### src/rtl/sprite_draw_scheduler.sv
// ---------------------------------------------------------------------------
// sprite_draw_scheduler
//
// Per-frame scheduler between the sprite draw queue and two sprite blitter
// lanes. Pops draw commands {id,x,y,scale} from the queue head and dispatches
// each one to a free lane. Every dispatch is tagged with a frame sequence
// number so that downstream compositing can restore queue order. Frame
// completion is reported once the queue is drained (or the per-frame cap is
// reached) and both lanes are idle.
//
// Optional feature macro: SCHED_ID_CHECK_EN
//   defined     : heads with sprite_id >= SPRITE_NUM are popped but not
//                 issued, and counted in rejected_count (saturating, cleared
//                 when a new frame starts).
//   not defined : sprite_id is truncated to ID_W bits and always issued;
//                 rejected_count is tied to 0.
//
// Ports
//   clock, reset             system clock, asynchronous active-high reset
//   frame_start              one-cycle pulse, start scheduling a frame
//   is_empty, sprite_*       queue empty flag and queue head fields
//   dequeue                  pop the queue head at this posedge (combinational)
//   laneN_start              one-cycle pulse, lane N command valid
//   laneN_select/x/y/scale   registered command fields, held until next start
//   laneN_seq                frame-order tag of the lane N command
//   laneN_done               one-cycle pulse, lane N finished its sprite
//   busy                     scheduler not idle
//   frame_done               one-cycle pulse, frame fully drawn
//   drawn_count              sprites dispatched in the last completed frame
//   overrun                  sticky, frame_start seen while busy
//   rejected_count           out-of-range heads dropped this frame
// ---------------------------------------------------------------------------
module sprite_draw_scheduler #(
   parameter int SPRITE_NUM  = 32,
   parameter int MAX_SPRITES = 64,
   localparam int ID_W       = $clog2(SPRITE_NUM)
) (
   input  logic            clock,
   input  logic            reset,
   input  logic            frame_start,
   input  logic            is_empty,
   input  logic [7:0]      sprite_id,
   input  logic [15:0]     sprite_x,
   input  logic [15:0]     sprite_y,
   input  logic [7:0]      sprite_scale,
   output logic            dequeue,
   output logic            lane0_start,
   output logic [ID_W-1:0] lane0_select,
   output logic [15:0]     lane0_x,
   output logic [15:0]     lane0_y,
   output logic [7:0]      lane0_scale,
   output logic [7:0]      lane0_seq,
   input  logic            lane0_done,
   output logic            lane1_start,
   output logic [ID_W-1:0] lane1_select,
   output logic [15:0]     lane1_x,
   output logic [15:0]     lane1_y,
   output logic [7:0]      lane1_scale,
   output logic [7:0]      lane1_seq,
   input  logic            lane1_done,
   output logic            busy,
   output logic            frame_done,
   output logic [7:0]      drawn_count,
   output logic            overrun,
   output logic [7:0]      rejected_count
);

   typedef enum logic [1:0] {
      ST_IDLE  = 2'd0,
      ST_FETCH = 2'd1,
      ST_DRAIN = 2'd2,
      ST_DONE  = 2'd3
   } state_t;

   localparam logic [7:0] SEQ_CAP = 8'(MAX_SPRITES);

   state_t          state_r, state_s;
   logic [7:0]      seq_r;
   logic [1:0]      lane_busy_r;
   logic            rr_next_r;
   logic            overrun_r;
   logic [7:0]      drawn_count_r;
   logic [1:0]      lane_start_r;
   logic [ID_W-1:0] lane_sel_r   [2];
   logic [15:0]     lane_x_r     [2];
   logic [15:0]     lane_y_r     [2];
   logic [7:0]      lane_scale_r [2];
   logic [7:0]      lane_seq_r   [2];
   logic [1:0]      lane_done_s;
   logic            head_ok_s;
   logic            can_take_s;
   logic            pop_s;
   logic            issue_s;
   logic            issue_lane_s;
   logic            frame_begin_s;

   assign lane_done_s   = {lane1_done, lane0_done};
   assign frame_begin_s = (state_r == ST_IDLE) && frame_start;

`ifdef SCHED_ID_CHECK_EN
   assign head_ok_s = ({24'd0, sprite_id} < 32'(SPRITE_NUM));
`else
   // The upper id bits are deliberately dropped when the range check is off.
   logic unused_id_s;
   assign unused_id_s = ^sprite_id;
   assign head_ok_s   = 1'b1;
`endif

   // Issue decision, lane arbitration and next-state logic
   always_comb begin
      state_s      = state_r;
      pop_s        = 1'b0;
      issue_s      = 1'b0;
      issue_lane_s = rr_next_r;
      can_take_s   = (state_r == ST_FETCH) && !is_empty && (seq_r < SEQ_CAP);

      // Both lanes free: round robin; otherwise the single free lane.
      if (lane_busy_r == 2'b00) begin
         issue_lane_s = rr_next_r;
      end else if (lane_busy_r[0] == 1'b0) begin
         issue_lane_s = 1'b0;
      end else begin
         issue_lane_s = 1'b1;
      end

      // A rejected head is dropped even when no lane is free.
      if (can_take_s && !head_ok_s) begin
         pop_s   = 1'b1;
         issue_s = 1'b0;
      end else if (can_take_s && (lane_busy_r != 2'b11)) begin
         pop_s   = 1'b1;
         issue_s = 1'b1;
      end else begin
         pop_s   = 1'b0;
         issue_s = 1'b0;
      end

      case (state_r)
         ST_IDLE: begin
            if (frame_start) state_s = ST_FETCH;
            else             state_s = ST_IDLE;
         end
         ST_FETCH: begin
            if (is_empty || (seq_r == SEQ_CAP)) state_s = ST_DRAIN;
            else                                state_s = ST_FETCH;
         end
         ST_DRAIN: begin
            if (lane_busy_r == 2'b00) state_s = ST_DONE;
            else                      state_s = ST_DRAIN;
         end
         ST_DONE: begin
            state_s = ST_IDLE;
         end
         default: begin
            state_s = ST_IDLE;
         end
      endcase
   end

   // Frame state, sequence counter and frame status registers
   always_ff @(posedge clock or posedge reset) begin
      if (reset) begin
         state_r       <= ST_IDLE;
         seq_r         <= 8'd0;
         overrun_r     <= 1'b0;
         drawn_count_r <= 8'd0;
      end else begin
         state_r <= state_s;
         if (frame_begin_s) begin
            seq_r <= 8'd0;
         end else if (issue_s) begin
            seq_r <= seq_r + 8'd1;
         end
         // Also covers frame_start arriving in the DONE cycle.
         if (frame_start && (state_r != ST_IDLE)) begin
            overrun_r <= 1'b1;
         end
         if (state_r == ST_DONE) begin
            drawn_count_r <= seq_r;
         end
      end
   end

   // Lane command registers, start pulses, busy flags and round-robin pointer
   always_ff @(posedge clock or posedge reset) begin
      if (reset) begin
         lane_busy_r  <= 2'b00;
         lane_start_r <= 2'b00;
         rr_next_r    <= 1'b0;
         for (int i = 0; i < 2; i++) begin
            lane_sel_r[i]   <= '0;
            lane_x_r[i]     <= 16'd0;
            lane_y_r[i]     <= 16'd0;
            lane_scale_r[i] <= 8'd0;
            lane_seq_r[i]   <= 8'd0;
         end
      end else begin
         for (int i = 0; i < 2; i++) begin
            if (issue_s && (issue_lane_s == i[0])) begin
               lane_start_r[i] <= 1'b1;
               lane_busy_r[i]  <= 1'b1;
               lane_sel_r[i]   <= sprite_id[ID_W-1:0];
               lane_x_r[i]     <= sprite_x;
               lane_y_r[i]     <= sprite_y;
               lane_scale_r[i] <= sprite_scale;
               lane_seq_r[i]   <= seq_r;
            end else begin
               lane_start_r[i] <= 1'b0;
               // A done pulse on an idle lane simply leaves it idle.
               if (lane_done_s[i]) begin
                  lane_busy_r[i] <= 1'b0;
               end
            end
         end
         if (issue_s) begin
            rr_next_r <= ~issue_lane_s;
         end
      end
   end

`ifdef SCHED_ID_CHECK_EN
   logic [7:0] rejected_r;

   // Count dropped out-of-range heads, restarting at every new frame
   always_ff @(posedge clock or posedge reset) begin
      if (reset) begin
         rejected_r <= 8'd0;
      end else if (frame_begin_s) begin
         rejected_r <= 8'd0;
      end else if (pop_s && !issue_s && (rejected_r != 8'hFF)) begin
         rejected_r <= rejected_r + 8'd1;
      end
   end

   assign rejected_count = rejected_r;
`else
   assign rejected_count = 8'd0;
`endif

   assign dequeue      = pop_s;
   assign busy         = (state_r != ST_IDLE);
   assign frame_done   = (state_r == ST_DONE);
   assign drawn_count  = drawn_count_r;
   assign overrun      = overrun_r;

   assign lane0_start  = lane_start_r[0];
   assign lane0_select = lane_sel_r[0];
   assign lane0_x      = lane_x_r[0];
   assign lane0_y      = lane_y_r[0];
   assign lane0_scale  = lane_scale_r[0];
   assign lane0_seq    = lane_seq_r[0];
   assign lane1_start  = lane_start_r[1];
   assign lane1_select = lane_sel_r[1];
   assign lane1_x      = lane_x_r[1];
   assign lane1_y      = lane_y_r[1];
   assign lane1_scale  = lane_scale_r[1];
   assign lane1_seq    = lane_seq_r[1];

endmodule

### config.mk
export PLATFORM = asap7
export DESIGN_NAME = sprite_draw_scheduler
export DESIGN_NICKNAME = d
export VERILOG_FILES = /design/src/rtl/sprite_draw_scheduler.sv
export SDC_FILE = /design/constraint.sdc
export NUM_CORES = 1
export LEC_CHECK = 0
export ABC_AREA = 1
export ABC_CLOCK_PERIOD_IN_PS = 940
export BUFFER_PORTS_ARGS = -buffer_cell BUFx4_ASAP7_75t_R
export CORE_MARGIN = 0.5
export CORE_UTILIZATION = 40
export CORNER = TC
export CTS_CLUSTER_DIAMETER = 8
export DETAILED_ROUTE_END_ITERATION = 12
export GPL_ROUTABILITY_DRIVEN = 0
export GPL_TIMING_DRIVEN = 0
export HOLD_SLACK_MARGIN = 3.0
export PLACE_DENSITY = 0.72
export SYNTH_ARGS = -nofsm -noshare
export SYNTH_HDL_FRONTEND = slang
export SYNTH_SLANG_ARGS = --single-unit
### constraint.sdc
# times in ps, capacitances in fF
create_clock -name clock -period 940 [get_ports clock]
set_input_delay 47 -clock clock [delete_from_list [all_inputs] [get_ports clock]]
set_output_delay 47 -clock clock [all_outputs]
set_load 0.5 [all_outputs]
==> impl_metrics.yaml, run 1 <==
run_status:
  status: "finished, final reports clean"
clock_network:
  cts_sinks: 130
  cts_buffer_depth: 2
  htreeDepth: 4
  clock_latency_ps: 82
  clk_pin_slew_worst_paths_ps: 15
  numCtsBuffers: 17
  cts_tree: "built"
  cts_root_buffer: "BUFx4"
placement:
  placed_cell_area_um2: 115
  dpl.hpwl_mm: 1.30
  pre_cts_ws_ps: 636
  io_buffers: 170
final_layout:
  final_common_cell: "BUFx4"
  syn_to_final_growth_pct: 40.8
  layout.nets: 1017
  mostFrequentLayoutCells: "171 x BUFx4, 136 x INVx1, 130 x DFFASRHQNx1, 130 x TIEHIx1, 116 x NAND2x1"
  stdcell_area_um2: 123
  nFillCells: 1149
  n_antenna_cell: 0
  postLayoutCoreUtil_pct: 57.4
  final_layout_size_suffix_gt1_share_pct: 30.9
flow_run:
  timing.max_cap.violations: 0
worst_setup_path:
  crit_arrival_ps: 301
  end_kind: "primary output"
  cp.required_ps: 893
  path_max_fanout: 10
  crit_type: "flop to primary output"
  critPathLaunchType: "flop"
sta:
  timing.fmax_ghz: 2.87
  maxSlewHeadroom_pct: 60.3
  slew_viol_final: 0
  rsz0062_at_grt: "false"
  setup_tns_ps: 0
  min_period_ps: 348
  fin_ws_ps: 592
  fin_crit_sh_pct: 37.0
  final.setup_skew_ps: 4.95
  finalHoldViolations: 0
  tightest_slew_ps: 127
  setup_violations: 0
floorplan:
  die_width_um: 15.8
  io_pins: 182
  core-area_um2: 214
  row_count: 54
  dieArea_um2: 249
  die_h_um: 15.8
  start_util_pct: 40.8
routing:
  vias: 6124
  drc: 0
  ant_nets: 0
  viasPerCell: 5.65
  m3WireLength_um: 847
  drt_iter0_drc: 113
  dr.pass1.iters: 3
  wl_m2_um: 679
  routedWlPerCell_um: 1.61
  drt_wl_total_mm: 1.75
  m4_length_um: 139
pwr:
  p_clk_share_pct: 20.0
  fin_total_pwr_mw: 0.787
  p_seq_share_pct: 40.2
  power.density_mw_per_mm2: 6400
  intPower_mw: 0.522
  swShare_pct: 33.6
  p_leak_nw: 92.1
  peakVddDrop_mv: 1.79
  comb_power_share_pct: 39.8
  power.switching_mw: 0.264
global_route:
  grt_pass1_wl_mm: 2.85
  gr-usage-all-layers_pct: 9.00
  grt_pass1_vias: 5943
  grt_max_degree: 50
  gr-total-overflow: 0
min_path:
  hp-class: "input port to flop"
synth:
  yosysSeqAreaShare_pct: 56.4
  avgSynthCellArea_um2: 0.149
  synth.distinct_cells: 24
  ys_seq_elements: 130
  ys_warn_count: 1
  syn_area_um2: 87.3
  synthCells: 586
==> final cells by class <==
cell class	instances	area (um2)	area share [%]
repair buffers	222	21.8	17.7
clock inverters	12	1.02	0.830
well taps	108	3.15	2.56
flip-flops and latches	130	49.3	40.1
tie cells	138	6.04	4.91
inverters	138	6.09	4.96
plain buffers	31	2.87	2.34
clock buffers	19	3.72	3.02
multi-input cells	285	29.0	23.6
==> critical path: stages, from the launching register on <==
cell         delay [ps]
DFFASRHQNx1          79
NOR2x1               56
BUFx2                50
BUFx4                33
==> power by group through the flow <==
stage | registers [mW] | clock network, mW | logic, mW
floorplan | 0.312 | 0 | 0.164
global placement | 0.321 | 0 | 0.309
detailed placement | 0.319 | 0 | 0.314
CTS | 0.317 | 0.160 | 0.318
global route | 0.321 | 0.165 | 0.332
finish | 0.316 | 0.157 | 0.313
==> registers in the layout (all words and copies together), names as in the netlist, 5 cells and up <==
name          count
lane0_scale       8
lane1_x          16
lane1_y          16
lane0_x          16
lane1_seq         8
lane0_seq         8
lane1_scale       8
lane0_y          16
lane1_select      5
lane0_select      5
drawn_count       8
seq_r             8
==> synthesized netlist by cell type (all sizes together) <==
cell type | number | share of area [%]
BUF | 31 | 3.3
NAND2 | 118 | 12
INV | 138 | 6.9
AND4 | 2 | 0.23
XNOR2 | 1 | 0.18
TIELO | 1 | 0.050
OA21 | 2 | 0.23
NOR2 | 23 | 2.5
AND3 | 1 | 0.10
OAI21 | 109 | 15
NOR3 | 2 | 0.37
OR3 | 3 | 0.30
AND2 | 4 | 0.40
TIEHI | 1 | 0.050
DFFASRHQN | 130 | 56
AOI21 | 4 | 0.53
XOR2 | 3 | 0.55
AO21 | 13 | 1.3
==> stage by stage <==
step | std cells | hold slack [ps]
global route | 1083 | 4.13
detailed placement | 1002 | 56.5
CTS | 1083 | 7.12
finish | 1083 | 9.40
floorplan | 722 | 53.7
global placement | 1000 | 56.2
==> timing repair <==
item,CTS,global route
gates resized for setup,0,0
setup buffers,0,0
hold endpoints to repair,142,0
hold buffers,50,0
endpoints found under the setup margin,0,0
==> worst paths after layout <==
| path | startpoint | endpoint | slack (ps) | cells after the start |
|---|---|---|---|---|
| hold reg to reg | lane0_x[0] | lane0_x[0] | 56 | 1 |
| setup / recovery | state_r[1] | frame_done | 592 | 3 |
| hold / removal | frame_start | overrun | 9 | 3 |
| setup reg to reg | state_r[0] | lane1_y[7] | 638 | 8 |
| max in group asynchronous | reset | seq_r[4] | 818 | 4 |
| min in group asynchronous | reset | lane0_scale[5] | 9 | 3 |
==> routing by layer <==
layer | GRT usage [%] | share of wire [%] | up-vias
M1 | - | - | 2351
M2 | 20.8 | 39 | 3335
M3 | 17.5 | 48 | 325
M4 | 2.96 | 7.9 | 113
M5 | 3.25 | 4.7 | 0
M6 | 0 | 0 | 0
M7 | 0 | 0 | -
==> cells by family after synthesis <==
family	after synthesis	share of synthesized area [%]
buffers and inverters	169	10.2
AND/OR/NAND/NOR	153	15.9
flip-flops	130	56.4
AO/OA/AOI/OAI	128	16.6
XOR/XNOR	4	0.735
other	2	0.100
Power figures use the tool's default switching activity.
==> run 2: changes to the inputs <==
- ABC_CLOCK_PERIOD_IN_PS: 940 -> 350
- clock period: 940 -> 350 ps (I/O delays scaled with it)
==> impl_metrics.yaml, run 2 (synthesis gave the netlist of run 1 again) <==
worst_setup_path:
  cp.required_ps: 333
  cp_slowest_cell: "DFFASRHQNx1"
  path_cells: "NOR2x1, BUFx2, BUFx4"
  crit_arrival_ps: 306
  crit_path_max_incr_delay_ps: 79
  worstReg2RegStart: "state_r[0]"
  path_max_fanout: 10
  cp-startpoint: "state_r[1]"
  crit_type: "flop to primary output"
  critPathLaunchType: "flop"
  end_kind: "primary output"
pwr:
  peakVddDrop_mv: 4.97
  p_leak_nw: 106
  power.density_mw_per_mm2: 16300
routing:
  ant_nets: 0
  viasPerCell: 5.58
  drc: 0
  vias: 6865
  drt_iter0_drc: 90
  dr.pass1.iters: 2
  drt_wl_total_mm: 1.95
  routedWlPerCell_um: 1.59
clock_network:
  clk_pin_slew_worst_paths_ps: 15
  cts_resized: 0
  post-cts-setup-buffer-count: 0
  clock_latency_ps: 83
  cts_buffer_depth: 2
  postCtsHoldBufs: 196
  cts_root_buffer: "BUFx4"
  numCtsBuffers: 17
  cts_tree: "built"
  htreeDepth: 4
  cts_sinks: 130
floorplan:
  die_h_um: 15.8
  row_count: 54
  dieArea_um2: 249
  core-area_um2: 214
  die_width_um: 15.8
  start_util_pct: 40.8
  io_pins: 182
final_layout:
  final_layout_size_suffix_gt1_share_pct: 39.9
  syn_to_final_growth_pct: 53.6
  mostFrequentLayoutCells: "208 x BUFx2, 171 x BUFx4, 136 x INVx1, 130 x DFFASRHQNx1, 130 x TIEHIx1"
  n_antenna_cell: 0
  layout.nets: 1163
  stdcell_area_um2: 134
  final_common_cell: "BUFx2"
  nFillCells: 1124
global_route:
  grt_pass1_vias: 6777
  gr-usage-all-layers_pct: 9.90
  grt_max_degree: 60
  grt_pass1_wl_mm: 3.15
  gr-total-overflow: 0
placement:
  dpl.hpwl_mm: 1.33
  io_buffers: 170
  placed_cell_area_um2: 115
sta:
  min_period_ps: 323
  setup_tns_ps: 0
  final.setup_skew_ps: 5.18
  maxSlewHeadroom_pct: 67.3
  timing.fmax_ghz: 3.10
  finalHoldViolations: 0
  rsz0062_at_grt: "false"
  setup_violations: 0
  tightest_slew_ps: 105
  fin_crit_sh_pct: 92.3
  slew_viol_final: 0
min_path:
  hp-start: "frame_start"
  hp-class: "input port to flop"
flow_run:
  timing.max_cap.violations: 0
run_status:
  status: "finished, final reports clean"
[run 2: changes by cell type in the layout (fill, tap and decap cells not counted), sizes merged]
cell,before,now
BUF,272,421
INV,150,148
[run 2: per-layer routing]
metal  global-route usage, %  routed length, um  vias to the layer above
M2                      21.1                701                     3716
M4                      3.42                168                      113
M3                      21.3               1010                      392
M1                         -                  -                     2644
M6                         0                  0                        0
M5                      2.51                 70                        0
M7                         0                  0                        -
[run 2: through the flow]
step / util [%] / setup slack [ps] / std cells / power, mW / hold WS [ps]
after floorplan: - / 75.8 / 722 / 1.28 / 24.2
after global placement: 53.1 / 46.9 / 1000 / 1.69 / 49.7
after detailed placement: 53.5 / 45.6 / 1002 / 1.70 / 40.1
after CTS: 62.6 / 24.1 / 1230 / 2.20 / 3.55
after global routing: 62.6 / 13.1 / 1230 / 2.27 / 4.84
final: 62.6 / 27.0 / 1230 / 2.19 / 6.96
[run 2: power by group]
group / switching [mW] / internal (mW)
Clock: 0.189 / 0.261
Sequential: 0.160 / 0.692
Combinational: 0.382 / 0.507
Total: 0.731 / 1.46
[run 2: critical path: cells and delay by family (launching register included)]
kind,cells,cell delay [ps]
flip-flops,1,79
buffers and inverters,2,83
AND/OR/NAND/NOR,1,58
[run 2: worst paths after layout]
path,endpoint,depth (start not counted),slack (ps)
setup / recovery,frame_done,3,27
hold / removal,seq_r[7],5,7
setup reg to reg,lane0_x[10],8,47
hold reg to reg,lane0_x[0],1,56
max in group asynchronous,lane_busy_r[0],7,235
min in group asynchronous,lane0_select[2],6,22
[run 2: cell type report]
class	count	area [um2]	share of cell area (%)
buffer	31	2.87	2.14
clock inverter	10	0.875	0.653
tie	138	6.04	4.50
tap	108	3.15	2.35
multi-input combinational	285	29.0	21.6
clock buffer	22	4.23	3.15
sequential	130	49.3	36.8
inverter	138	6.09	4.55
timing repair buffer	368	32.5	24.3
